[config.mk]
export PLATFORM = ihp-sg13g2
export DESIGN_NAME = axis_skid_fifo
export DESIGN_NICKNAME = d
export VERILOG_FILES = /design/src/rtl/axis_skid_fifo.sv
export SDC_FILE = /design/constraint.sdc
export NUM_CORES = 1
export LEC_CHECK = 0
export ABC_CLOCK_PERIOD_IN_PS = 3400
export BUFFER_PORTS_ARGS = -buffer_cell sg13g2_buf_1
export CORE_MARGIN = 25
export CORE_UTILIZATION = 63
export CTS_CLUSTER_SIZE = 7
export DETAILED_ROUTE_END_ITERATION = 8
export PLACE_DENSITY = 0.87
export RECOVER_POWER = 50
export SLEW_MARGIN = 30
export SYNTH_ARGS = -nofsm -noshare
export SYNTH_HDL_FRONTEND = slang
export SYNTH_SLANG_ARGS = --single-unit
[constraint.sdc]
create_clock -name aclk -period 3.4 [get_ports aclk]
set_input_delay 0.68 -clock aclk [delete_from_list [all_inputs] [get_ports aclk]]
set_output_delay 0.68 -clock aclk [all_outputs]
set_load 0.1 [all_outputs]
[src/rtl/axis_skid_fifo.sv]
`default_nettype none
// ============================================================================
// Module   : axis_skid_fifo
// Brief    : AXI-Stream FIFO with flop-driven handshakes, TLAST, level,
//            almost-full flag and optional store-and-forward packet mode.
// Revision : 1.0
// ============================================================================
module axis_skid_fifo #(
    parameter int N            = 5,
    parameter int NB           = N * 8,
    parameter int DEPTH        = 4,
    parameter int PKT_MODE     = 0,
    parameter int AFULL_THRESH = DEPTH - 1
) (
    input  logic                       aclk,
    input  logic                       areset,
    input  logic [NB-1:0]              in_tdata,
    input  logic                       in_tlast,
    input  logic                       in_tvalid,
    output logic                       in_tready,
    output logic [NB-1:0]              out_tdata,
    output logic                       out_tlast,
    output logic                       out_tvalid,
    input  logic                       out_tready,
    output logic [$clog2(DEPTH+1)-1:0] level,
    output logic                       almost_full
);
    localparam int LW = $clog2(DEPTH + 1);
    localparam int RS = DEPTH - 1;
    localparam int PW = (RS > 1) ? $clog2(RS) : 1;
    localparam logic [PW-1:0] c_PTR_LAST = PW'(RS - 1);
    localparam logic [PW-1:0] c_PTR_ONE  = PW'(1);
    localparam logic [LW-1:0] c_DEPTH    = LW'(DEPTH);
    localparam logic [LW-1:0] c_AFULL    = LW'(AFULL_THRESH);
    localparam logic [LW-1:0] c_ONE      = LW'(1);

    // The output register always holds the oldest beat; the ring holds the rest.
    logic [NB:0]   r_mem [RS];
    logic [PW-1:0] r_wr_ptr;
    logic [PW-1:0] r_rd_ptr;
    logic [LW-1:0] r_pkt_cnt;

    logic          w_wr;
    logic          w_rd;
    logic          w_push;
    logic          w_pop;
    logic          w_load_in;
    logic          w_vld_next;
    logic [LW-1:0] w_level_next;
    logic [LW-1:0] w_pkt_next;

    function automatic logic [PW-1:0] f_ptr_inc(input logic [PW-1:0] p);
        return (p == c_PTR_LAST) ? '0 : p + c_PTR_ONE;
    endfunction

    always_comb begin
        w_wr = in_tvalid & in_tready;
        w_rd = out_tvalid & out_tready;

        w_level_next = level;
        if (w_wr && !w_rd) begin
            w_level_next = level + c_ONE;
        end else if (!w_wr && w_rd) begin
            w_level_next = level - c_ONE;
        end

        w_pkt_next = r_pkt_cnt;
        if ((w_wr && in_tlast) && !(w_rd && out_tlast)) begin
            w_pkt_next = r_pkt_cnt + c_ONE;
        end else if (!(w_wr && in_tlast) && (w_rd && out_tlast)) begin
            w_pkt_next = r_pkt_cnt - c_ONE;
        end

        // Incoming beat goes straight to the output register when it becomes the head.
        w_load_in = w_wr && ((level == '0) || (w_rd && (level == c_ONE)));
        w_push    = w_wr && !w_load_in;
        w_pop     = w_rd && (level > c_ONE);

        if (PKT_MODE != 0) begin
            w_vld_next = (w_level_next != '0) &&
                         ((w_pkt_next != '0) || (w_level_next == c_DEPTH));
        end else begin
            w_vld_next = (w_level_next != '0);
        end
    end

    always_ff @(posedge aclk) begin
        if (areset) begin
            level       <= '0;
            r_pkt_cnt   <= '0;
            in_tready   <= 1'b0;
            almost_full <= 1'b0;
            out_tvalid  <= 1'b0;
            out_tlast   <= 1'b0;
            out_tdata   <= '0;
            r_wr_ptr    <= '0;
            r_rd_ptr    <= '0;
        end else begin
            level       <= w_level_next;
            r_pkt_cnt   <= w_pkt_next;
            in_tready   <= (w_level_next < c_DEPTH);
            almost_full <= (w_level_next >= c_AFULL);
            out_tvalid  <= w_vld_next;
            if (w_pop) begin
                {out_tlast, out_tdata} <= r_mem[r_rd_ptr];
                r_rd_ptr               <= f_ptr_inc(r_rd_ptr);
            end else if (w_load_in) begin
                {out_tlast, out_tdata} <= {in_tlast, in_tdata};
            end
            if (w_push) begin
                r_wr_ptr <= f_ptr_inc(r_wr_ptr);
            end
        end
    end

    always_ff @(posedge aclk) begin
        if (!areset && w_push) begin
            r_mem[r_wr_ptr] <= {in_tlast, in_tdata};
        end
    end

endmodule
`default_nettype wire
Word-level counts from Yosys, hierarchy flattened
Memories as Yosys holds them, arrays and structs flattened. A register that Yosys moved wholly into a read port is not among the register bits.
Index checks and enable logic that the tools add are counted.
- memories: 1
- bits of input ports: 45
- flip-flop bits (word level): 51
- bits in writable memories: 123
- memories (name ; depth ; width ; read ports ; clocked after memory_dff ; write ports ; line ; source):
    r_mem ; 3 ; 41 ; 1 ; 1 ; 1 ; 38 ; logic [NB:0] r_mem [RS];
- eq/ne operators: 3
- mux-type cells: 12
- $lt $le $gt $ge: 3
- reductions and logical operators: 15
- add/sub/neg operators: 4
- bitwise gates (word level): 2
- operators by type and width (operator ; count):
    $mux W40 ; 2
    $mux W2 ; 4
    $logic_and A1 B1 Y1 ; 7
    $mux W3 ; 2
    $add A2 B1 Y2 const B ; 2
    $eq A2 B2 Y1 const B ; 2
    $logic_not A1 Y1 ; 4
    $mux W1 ; 4
    $add A3 B1 Y3 const B ; 1
    $eq A3 B1 Y1 const B ; 1
    $ge A3 B2 Y1 const B ; 1
    $gt A3 B1 Y1 const B ; 1
    $logic_not A3 Y1 ; 1
    $lt A3 B3 Y1 const B ; 1
    $reduce_bool A3 Y1 ; 1
    $sub A3 B1 Y3 const B ; 1
    $and A1 B1 Y1 ; 2
    $reduce_bool A2 Y1 ; 1
    $logic_or A1 B1 Y1 ; 1

Depth between registers and ports, before layout
Gate-level depths: netlist of run 1.
- depth in word-level cells: 9
- mapped depth: 9
- gate-level depth less buffers: 4

Worst setup path after synthesis of run 1
No wires, ideal clock.
- path kind: input-to-reg
- start point: input out_tready
- end point: memory r_mem[1][10] (netlist name)
- slack: 1.790 ns
- library setup time: 0.118 ns
- stages on the path: 7
- data arrival time: 1.492 ns
- path through: nand2_1 > a21oi_1 > buf_2 > or4_1 > buf_4 > buf_8 > mux2_1
- cells in the longest elaborated chain, start to end: 9
- RTL lines (what ; line ; source):
    start: declaration ; 24 ; input logic out_tready,
    $and A1 B1 Y1 ; 58 ; w_rd = out_tvalid & out_tready;
    $logic_and A1 B1 Y1 ; 75 ; w_load_in = w_wr && ((level == '0) || (w_rd && (level == c_ONE)));
    $logic_or A1 B1 Y1 ; 75 ;
    $logic_and A1 B1 Y1 ; 75 ;
    $logic_not A1 Y1 ; 76 ; w_push = w_wr && !w_load_in;
    $logic_and A1 B1 Y1 ; 76 ;
    $logic_and A1 B1 Y1 ; 117 ; if (!areset && w_push) begin
    $mux W1 ; 117 ;
    $mux W1 (not written as such) ; 118 ; r_mem[r_wr_ptr] <= {in_tlast, in_tdata};
    end: declaration ; 38 ;
No other way between the ends.

Worst setup path in the final report of run 1
- start point: register level[2]
- end point: memory r_mem[0][10] (netlist name)
- cells in the longest elaborated chain, start to end: 9
- RTL lines (what ; line ; source):
    start: declaration ; 25 ; output logic [$clog2(DEPTH+1)-1:0] level,
    start signal: assignment ; 99 ; level <= w_level_next;
    $eq A3 B1 Y1 ; 75 ;
    $logic_and A1 B1 Y1 ; 75 ;
    $logic_or A1 B1 Y1 * ; 75 ;
    $logic_and A1 B1 Y1 * ; 75 ;
    $logic_not A1 Y1 * ; 76 ;
    $logic_and A1 B1 Y1 * ; 76 ;
    $logic_and A1 B1 Y1 * ; 117 ;
    $mux W1 * ; 117 ;
    $mux W1 (not written as such) * ; 118 ;
Every way passes the cells marked *; elsewhere a longest branch is shown, timed or not.

==> summary.md, run 1 <==
| Metric | Value |
|---|---|
| Outcome | finished with violations |
| Via-per-instance ratio | 6.36 |
| Width of the chip | 206 um |
| Site row count | 40 |
| Maximum clock frequency | 516 MHz |
| Static leakage power | 0.445 uW |
| Crit path setup slack, layout | 1.46 ns |
| Crit end category | register |
| Worst hold path class | reg2reg |
| Maximum buffer depth of the clock tree | 3 |
| Final setup violation count | 0 |
| Number of distinct library cell variants in the gate-level netlist after synthesis | 27 |
| Number of vias in the routed layout | 6427 |
| Metal4 wire len | 1.36 mm |
| Clock transition at path regs | 0.03 ns |
| Required arrival time at the worst endpoint | 3.65 ns |
| Area of the die | 42500 sq um |
| Setup repair after global routing missed its margin | false |
| Yosys synthesis warning count | 1 |
| Number of primary I/O pins | 92 |
| Hold-fix buffers at CTS | 0 |
| Die extent in y | 206 um |
| Drt drc | 0 |
| Wire length on Metal2 | 17.4 mm |
| Master cell of the clock root buffer | sg13g2_buf_8 |
| Violations in the final reports | fanout limit |
| Number of buffers inserted by port buffering | 91 |
| Overall routed net length | 32.4 mm |
| Global-route congestion overflow total | 0 |
| Clock insertion delay at the later pin of the skew report | 0.38 ns |
| Max-fanout violation count | 1 |
| Total clock buffers created by CTS | 49 |
| Buffer count from post-CTS setup fixing | 0 |
| Number of global-route vias before repair | 6746 |
| Fillers | 844 |
| Type of element launching the critical path | register |
| # H-tree levels | 5 |
| Crit-path max FO | 8 |
| Initial antenna violation count | 0 |
| Data arrival time at the worst-slack endpoint | 2.19 ns |
| Initial DRC Count | 475 |
| Final cycle utilization of the critical path | 0.570 |
| Post-Layout Cell Count | 1011 |
| Largest vdd supply drop | 5.64 mV |
| Count of clock tree sinks | 176 |
| Starting density of the core | 0.654 |
| Area of the core region | 23500 sq um |
| First-pass GRT wire length | 49.8 mm |
| Min Clock Period, post-route | 1.94 ns |
| Accumulated negative setup slack | 0 ns |
| Metal3 Wirelength | 13.6 mm |
| Final routed wire length divided by cell count | 32.1 um |
| Final net count | 1042 |
| Sequential fraction of the synthesis area | 0.560 |
| Resized cells post-CTS | 0 |
| Worst slack after detailed placement | 1.20 ns |
| Synth Register Bits | 176 |
| Hold Vio Cnt, Final | 0 |
| Max-cap violations | 0 |
| Mapped Area | 15400 sq um |
| Synthesized area per cell | 23.1 sq um |
| Area overhead of the layout relative to synthesis | 21.4% |
| Pwr dens | 406 nW/um^2 |
| Cell count after placement | 946 |
| Final Skew | 0.00885 ns |
| Estimated wirelength of the detail-placed design | 22.6 mm |
| Number of detailed-route iterations in the first pass | 4 |
| Ratio of cells with drive above 1 in the final layout | 0.0495 |
| Total count of max-transition violations in the final report | 0 |
| Max_slew headroom | 0.823 |
| Cell count after synthesis | 667 |
| Total GRT Usage | 0.103 |
| Clock tree from TritonCTS | done |
| Type of the worst setup path | reg2reg |
| Pin count of the biggest net entering global routing | 17 |
| Antenna Violating Nets Remaining | 0 |
| Antenna Diode Count | 0 |
| Final estimated routing congestion in global placement | 0.523 |
| N_taps | 0 |
| Pin slew with the least headroom to its limit | 0.443 ns |
## cells in the final DEF (no fill, tap or decap), drive strengths merged
cell type and instances:
buf 220, or2 2, a21oi 6, nor2b 1, or4 1, o21ai 47, nand4 3, nor3 84
nand2 8, a21o 2, dfrbpq 176, nor4 1, mux2 208, and2 3, nor2 7, xnor2 2
nand3 1, or3 1, nand2b 1, inv 19, a221oi 42, tiehi 176
## through the flow
step,power (uW),hold slack (ns),area [sq um],util
after floorplan,5070,0.292,16700,-
after global placement,5350,0.304,17100,0.727
after detailed placement,5430,0.307,17100,0.727
after CTS,7560,0.316,18700,0.795
after global routing,7830,0.326,18700,0.795
final,7580,0.313,18700,0.795
## logic make-up (layout without fill, tap and decap cells)
group                  count (synthesis)  after routing  share of synthesized area
AND/OR/NAND/NOR                      113            113                     0.0660
multiplexers                         208            208                      0.245
XOR/XNOR                               2              2                    0.00189
flip-flops                           176            176                      0.560
AO/OA/AOI/OAI                         97             97                     0.0726
buffers and inverters                 70            239                     0.0533
other                                  1            176                   0.000472
## registers in the layout (all words and copies together), names as in the netlist, named ones only
| signal | flops |
|---|---|
| r_wr_ptr | 2 |
| in_tready | 1 |
| out_tvalid | 1 |
| out_tlast | 1 |
| level | 3 |
| out_tdata | 40 |
| r_mem | 123 |
| r_rd_ptr | 2 |
| almost_full | 1 |
## report_power, final
group          total, uW  switching (uW)  internal (uW)
Combinational       1790            1170            624
Clock               2110             697           1410
Sequential          3690             193           3490
## final timing paths
path                                    start             to  slack, ns  cells past startpoint
worst max-delay path                 level[2]   r_mem[0][10]       1.46                      7
worst min-delay path            out_tdata[10]  out_tdata[10]       0.31                      2
worst max register to register       level[2]   r_mem[0][10]       1.46                      7
worst min register to register  out_tdata[10]  out_tdata[10]       0.31                      2
## metal layers
layer	up-vias	share of wire	global-route usage
Metal5	-	0.00068	0
Metal2	3049	0.54	0.266
Metal4	2	0.042	0.00260
Metal3	256	0.42	0.154
Metal1	3120	-	-
## cell usage after synthesis
cell type        number  area, sq um
sg13g2_a21o_1         1         12.7
sg13g2_a21o_2         1         14.5
sg13g2_a21oi_1        6         54.4
sg13g2_a221oi_1      42          610
sg13g2_and2_1         3         27.2
sg13g2_buf_1         31          225
sg13g2_buf_2         18          163
sg13g2_buf_4          1         14.5
sg13g2_buf_8         17          401
sg13g2_dfrbpq_1     176         8620
sg13g2_inv_1          3         16.3
sg13g2_mux2_1       208         3770
sg13g2_nand2_1        8         58.1
sg13g2_nand2b_1       1         9.07
sg13g2_nand3_1        1         9.07
sg13g2_nand4_1        3         32.7
sg13g2_nor2_1         7         50.8
sg13g2_nor2b_1        1         9.07
sg13g2_nor3_1        84          762
sg13g2_nor4_1         1         10.9
sg13g2_o21ai_1       47          426
sg13g2_or2_1          1         9.07
sg13g2_or2_2          1         10.9
sg13g2_or3_1          1         12.7
sg13g2_or4_1          1         14.5
sg13g2_tiehi          1         7.26
sg13g2_xnor2_1        2         29.0
## layout make-up
| class | instances | area, sq um | share of cell area |
|---|---|---|---|
| sequential | 176 | 8620 | 0.461 |
| multi-input combinational | 420 | 5930 | 0.318 |
| clock buffer | 49 | 1500 | 0.0805 |
| tie | 176 | 1280 | 0.0684 |
| timing repair buffer | 171 | 1240 | 0.0664 |
| clock inverter | 16 | 87.1 | 0.00466 |
| inverter | 3 | 16.3 | 0.000874 |
## critical path, stage by stage (launching register included)
cell and delay, ns:
sg13g2_dfrbpq_1 0.25, sg13g2_or2_1 0.19, sg13g2_buf_1 0.21, sg13g2_a21o_2 0.13
sg13g2_nand3_1 0.31, sg13g2_buf_1 0.27, sg13g2_buf_1 0.25, sg13g2_mux2_1 0.21
(Power assumes the default switching activity.)
==> run 2: changes to the inputs <==
Settings changed: ABC_AREA set to 1, ABC_CLOCK_PERIOD_IN_PS 3400 to 1900, CORE_UTILIZATION 63 to 59, PLACE_DENSITY 0.87 to 0.82.
Clock period 3.4 ns to 1.9 ns, I/O delays scaled along.
==> run 2 against run 1 <==
  * The run still ends with fanout limit unresolved
  * Cell count up 35%
  * Synthesized cell count up 50%
  * Global-route usage down 1.6 points
  * Utilization down 5.6 points
  * Design area up 7.0%
  * Largest power group unchanged
==> summary.md, run 2 <==
| Metric | Value |
|---|---|
| Antenna Diode Count | 0 |
| Via-per-instance ratio | 5.23 |
| R2R Path End | r_mem[1][10] |
| Endpoint, Worst Hold | in_tready |
| Number of distinct library cell variants in the gate-level netlist after synthesis | 18 |
| Sequential fraction of the synthesis area | 0.522 |
| Maximum buffer depth of the clock tree | 3 |
| Cell count after synthesis | 1003 |
| Number of detailed-route iterations in the first pass | 4 |
| Overall routed net length | 30.8 mm |
| Post-layout instance area | 20000 sq um |
| Initial antenna violation count | 0 |
| Final Skew | 0.00857 ns |
| Total count of max-transition violations in the final report | 0 |
| Final cycle utilization of the critical path | 0.829 |
| Wire length on Metal2 | 17.2 mm |
| Area overhead of the layout relative to synthesis | 21.0% |
| # H-tree levels | 5 |
| Initial DRC Count | 348 |
| Type of element launching the critical path | register |
| Final net count | 1396 |
| Yosys top cell by area | sg13g2_dfrbpq_1 |
| Number of global-route vias before repair | 7422 |
| Most frequent cell after synthesis | sg13g2_nand2_2 |
| Required arrival time at the worst endpoint | 2.16 ns |
| Most frequent cells in the layout | 230 x sg13g2_nand2_2, 197 x sg13g2_nand2_1, 176 x sg13g2_dfrbpq_1, 176 x sg13g2_tiehi, 172 x sg13g2_buf_1 |
| Cell depth of the worst flop-to-flop path | 9 |
| N_taps | 0 |
| Site row count | 43 |
| Die extent in y | 217 um |
| Number of buffers inserted by port buffering | 91 |
| Width of the chip | 217 um |
| Placed standard-cell area | 18500 sq um |
| Hold Vio Cnt, Final | 0 |
| Data arrival time at the worst-slack endpoint | 1.83 ns |
| Accumulated negative setup slack | 0 ns |
| Max_slew headroom | 0.824 |
| Max-cap violations | 0 |
| Count of clock tree sinks | 176 |
| Pin slew with the least headroom to its limit | 0.441 ns |
| Number of primary I/O pins | 92 |
| Area of the die | 47200 sq um |
| Metal4 wire len | 690 um |
| Clock transition at path regs | 0.03 ns |
| Global-route congestion overflow total | 0 |
| Maximum clock frequency | 635 MHz |
| Outcome | finished with violations |
| Most common cell after layout, fill and taps aside | sg13g2_nand2_2 |
| Crit end category | register |
| Hold-fix buffers at CTS | 0 |
| Setup repair after global routing missed its margin | false |
| Top flop regs | r_mem (123), out_tdata (40), level (3) |
| Post-Layout Cell Count | 1365 |
| RR Startpoint | out_tvalid |
| Final core utilization | 0.738 |
| Metal3 Wirelength | 12.9 mm |
| Main synth FF type | sg13g2_dfrbpq_1 |
| Ratio of cells with drive above 1 in the final layout | 0.218 |
| Mapped Area | 16500 sq um |
| Largest vdd supply drop | 10.9 mV |
| Fillers | 1255 |
| Resized cells post-CTS | 0 |
| Post-synth top area share | 0.522 |
| Cell count after placement | 1300 |
| Yosys synthesis warning count | 1 |
| Final estimated routing congestion in global placement | 0.497 |
| Type of the worst setup path | reg2reg |
| Most flops, register | r_mem |
| Starting density of the core | 0.610 |
| Master cell of the clock root buffer | sg13g2_buf_8 |
| Post-synth top cells | 244 x sg13g2_nand2_2, 183 x sg13g2_nand2_1, 176 x sg13g2_dfrbpq_1, 129 x sg13g2_nor2_1, 86 x sg13g2_a21oi_1 |
| Crit-path max FO | 8 |
| Estimated wirelength of the detail-placed design | 23.4 mm |
| Drt drc | 0 |
| Worst hold path class | in2reg |
| First-pass GRT wire length | 48.7 mm |
| Number of vias in the routed layout | 7136 |
| Max-fanout violation count | 1 |
| Synthesized area per cell | 16.5 sq um |
| Pin count of the biggest net entering global routing | 17 |
| Total GRT Usage | 0.0870 |
| Synth Register Bits | 176 |
| Hold wc startpoint | areset |
| Setup slack on the worst flop-to-flop path | 0.32 ns |
| Buffer count from post-CTS setup fixing | 0 |
| Clock insertion delay at the later pin of the skew report | 0.38 ns |
| Top routing layer in use | Metal4 |
| Clock tree from TritonCTS | done |
| Total clock buffers created by CTS | 49 |
| Max reg flops | 123 |
| Min Clock Period, post-route | 1.58 ns |
| Cell depth of the worst min-delay path | 2 |
| Antenna Violating Nets Remaining | 0 |
| Static leakage power | 0.564 uW |
| Pwr dens | 645 nW/um^2 |
| Violations in the final reports | fanout limit |
| Top cells by area in the synthesized netlist | sg13g2_dfrbpq_1 52%, sg13g2_nand2_2 16%, sg13g2_nand2_1 8.0%, sg13g2_nor2_1 5.7%, sg13g2_a21oi_1 4.7% |
| Final routed wire length divided by cell count | 22.6 um |
| Area of the core region | 27100 sq um |
| Final setup violation count | 0 |
-- run 2: cell types whose count changed in the layout (fill, tap and decap cells not counted), sizes merged, moves of 3 or more --
cell,change
inv,+11
and2,-3
buf,+15
a21oi,+81
nor2,+122
mux2,-167
a221oi,-42
nor3,-81
nand2,+419
nand3,+10
-- run 2: cell families after synthesis --
logic type             after synthesis  share of synthesized area
buffers and inverters               78                     0.0499
DFF                                176                      0.522
and+or+nand+nor                    575                      0.310
AOI/OAI and AO/OA                  132                     0.0728
muxes                               41                     0.0450
other                                1                   0.000439
-- run 2: area by class of cell --
type	instances	area, sq um	share of cell area
flip-flops and latches	176	8620	0.431
multi-input cells	748	7010	0.351
clock buffers	49	1500	0.0753
repair buffers	186	1400	0.0703
tie cells	176	1280	0.0639
clock inverters	16	87.1	0.00436
inverters	14	79.8	0.00399
-- run 2: stage by stage --
| stage | hold WS (ns) | power [uW] | worst slack [ns] |
|---|---|---|---|
| 6_report | 0.180 | 12900 | 0.324 |
| 3_3_place_gp | 0.283 | 9120 | 0.250 |
| 5_1_grt | 0.158 | 13400 | 0.189 |
| 4_1_cts | 0.160 | 13000 | 0.457 |
| 3_5_place_dp | 0.290 | 9200 | 0.213 |
| 2_1_floorplan | 0.271 | 8650 | 0.459 |
-- run 2: critical path, cell delays in order, from the launching register on --
cell and delay, ns:
sg13g2_dfrbpq_1 0.18, sg13g2_nand2_1 0.10, sg13g2_nand2_1 0.16, sg13g2_a21oi_2 0.18, sg13g2_nand2_2 0.11, sg13g2_nor3_2 0.13
sg13g2_buf_2 0.20, sg13g2_buf_1 0.26, sg13g2_nand2_1 0.11, sg13g2_nand2_2 0.04
-- run 2: worst max path at each step --
stage                    to  startpoint
3_5_place_dp   r_mem[2][26]  out_tready
6_report       r_mem[1][10]  out_tvalid
4_1_cts        r_mem[2][26]    level[0]
2_1_floorplan  r_mem[0][23]    level[0]
5_1_grt         r_mem[1][5]  out_tvalid
3_3_place_gp   r_mem[2][25]  out_tready
-- run 2: power by group --
part	internal, uW	total (uW)	switching, uW
combinational	832	2640	1810
clock	2520	3740	1220
sequential	6220	6510	292
-- run 2: metal layers --
metal | GRT usage | vias to the layer above
Metal1 | - | 3864
Metal2 | 0.224 | 3145
Metal3 | 0.133 | 127
Metal4 | 0.000367 | 0
Metal5 | 0 | -
==> run 3: changes to the inputs <==
Settings changed: ABC_CLOCK_PERIOD_IN_PS 1900 to 1600.
Clock period 1.9 ns to 1.6 ns, I/O delays scaled along.
==> run 3 against run 2 <==
  * The run still ends with fanout limit unresolved
  * First-iteration DRC count increased by 2.3%
  * Combinational power increased by 20%
  * Via count fell by 0.74%
  * Setup slack got worse by 0.15 ns
  * Critical path depth fell by 1
  * Sequential cell count did not move
  * Clock skew shrank 0.0026 ns
  * Global-route usage decreased by 0.053 points
  * Power grew 19%
  * Critical path type unchanged
  * Highest routed layer unchanged
==> summary.md, run 3 (synthesis results as in run 2) <==
| Metric | Value |
|---|---|
| Estimated wirelength of the detail-placed design | 23.5 mm |
| Number of detailed-route iterations in the first pass | 4 |
| Ratio of cells with drive above 1 in the final layout | 0.227 |
| Type of element launching the critical path | register |
| Site row count | 43 |
| Area overhead of the layout relative to synthesis | 21.9% |
| Antenna Diode Count | 0 |
| Total count of max-transition violations in the final report | 0 |
| Final setup violation count | 0 |
| Top flop regs | r_mem (123), out_tdata (40), level (3) |
| Final net count | 1405 |
| Most frequent cells in the layout | 225 x sg13g2_nand2_2, 202 x sg13g2_nand2_1, 176 x sg13g2_dfrbpq_1, 176 x sg13g2_tiehi, 162 x sg13g2_buf_1 |
| N_taps | 0 |
| Number of primary I/O pins | 92 |
| Dominant cell type by count on the critical path | sg13g2_nand2_2 |
| Hold-fix buffers at CTS | 0 |
| Maximum buffer depth of the clock tree | 3 |
| Most flops, register | r_mem |
| Initial antenna violation count | 0 |
| Crit end category | register |
| Drt drc | 0 |
| Final estimated routing congestion in global placement | 0.504 |
| Overall routed net length | 30.4 mm |
| Min Clock Period, post-route | 1.43 ns |
| Accumulated negative setup slack | 0 ns |
| Static leakage power | 0.558 uW |
| Violations in the final reports | fanout limit |
| Pin count of the biggest net entering global routing | 17 |
| Fillers | 1241 |
| Final cycle utilization of the critical path | 0.891 |
| Crit-path max FO | 8 |
| Pwr dens | 761 nW/um^2 |
| Type of the worst setup path | reg2reg |
| Final hold slack | 0.127 ns |
| Required arrival time at the worst endpoint | 1.86 ns |
| Width of the chip | 217 um |
| Max-fanout violation count | 1 |
| Outcome | finished with violations |
| Data arrival time at the worst-slack endpoint | 1.68 ns |
| Die extent in y | 217 um |
| Clock transition at path regs | 0.03 ns |
| Clock insertion delay at the later pin of the skew report | 0.37 ns |
| Maximum clock frequency | 701 MHz |
| Number of buffers inserted by port buffering | 91 |
| Sequential standard cell area | 8620 sq um |
| # H-tree levels | 5 |
| Clock tree from TritonCTS | done |
| Via-per-instance ratio | 5.16 |
| First-pass GRT wire length | 48.8 mm |
| Largest vdd supply drop | 7.27 mV |
| Number of vias in the routed layout | 7083 |
| Final Skew | 0.00595 ns |
| Total GRT Usage | 0.0865 |
| Area of the die | 47200 sq um |
| Slowest stage cell, crit path | sg13g2_a21oi_1 |
| Initial DRC Count | 356 |
| Worst hold path class | in2reg |
| Sequence of cells on the critical path | nand2_1, a21oi_1, nand2_2, nor3_2, buf_2, buf_4, nand2_2, nand2_2 |
| Number of global-route vias before repair | 7564 |
| Final Total Pwr | 15300 uW |
| Resized cells post-CTS | 0 |
| Max-cap violations | 0 |
| Max reg flops | 123 |
| Max_slew headroom | 0.824 |
| Pin slew with the least headroom to its limit | 0.442 ns |
| CP peak stage delay | 0.27 ns |
| Most common cell after layout, fill and taps aside | sg13g2_nand2_2 |
| Global-route congestion overflow total | 0 |
| Buffer count from post-CTS setup fixing | 0 |
| Count of clock tree sinks | 176 |
| Total clock buffers created by CTS | 49 |
| Final routed wire length divided by cell count | 22.1 um |
| Setup repair after global routing missed its margin | false |
| Starting density of the core | 0.610 |
| Area of the core region | 27100 sq um |
| Master cell of the clock root buffer | sg13g2_buf_8 |
| Hold Vio Cnt, Final | 0 |
| Antenna Violating Nets Remaining | 0 |
| Multi-input gate area | 6990 sq um |
run 3: changes by cell type in the layout (fill, tap and decap cells not counted):
cell,delta
sg13g2_buf_2,+12
sg13g2_buf_1,-10
sg13g2_nand2_1,+5
sg13g2_nand2_2,-5
sg13g2_buf_4,+4
sg13g2_buf_8,+3
sg13g2_a21oi_1,+1
sg13g2_a21oi_2,-1
sg13g2_nor3_1,-1
sg13g2_nor3_2,+1
run 3: final cells by class:
class,instances,share of cell area
tie cells,176,0.0634
clock inverters,16,0.00433
multi-input cells,748,0.347
clock buffers,49,0.0747
flip-flops and latches,176,0.428
inverters,14,0.00397
repair buffers,195,0.0779
run 3: where the power goes:
group	internal [uW]	switching, uW
combinational	1030	2140
clock	3000	1420
sequential	7390	343
total	11400	3910
run 3: path summary, 6_finish.rpt:
check	from	depth (start not counted)	endpoint	slack, ns
max	in_tready	8	r_mem[0][0]	0.17
min	areset	2	level[1]	0.13
max reg2reg	in_tready	8	r_mem[0][0]	0.17
min reg2reg	r_mem[0][19]	2	r_mem[0][19]	0.30
run 3: critical path, delay by kind of cell (launching register included):
family	cells	cell delay [ns]
compound gates	1	0.27
flops	1	0.18
simple gates	5	0.53
buf+inv	2	0.33
run 3: per-layer routing:
metal	global-route usage	vias up	wire, um
Metal3	0.132	131	12600
Metal4	0	0	790
Metal5	0	-	0
Metal1	-	3885	-
Metal2	0.224	3067	17000
run 3: per-stage QoR:
step | cells | util | instance area, sq um | setup WS [ns]
3_5_place_dp | 1309 | 0.688 | 18600 | 0.0620
4_1_cts | 1374 | 0.747 | 20200 | 0.230
6_report | 1374 | 0.744 | 20100 | 0.174
3_3_place_gp | 1309 | 0.688 | 18600 | 0.114
2_1_floorplan | 1178 | - | 17800 | 0.159
5_1_grt | 1374 | 0.744 | 20100 | 0.0414
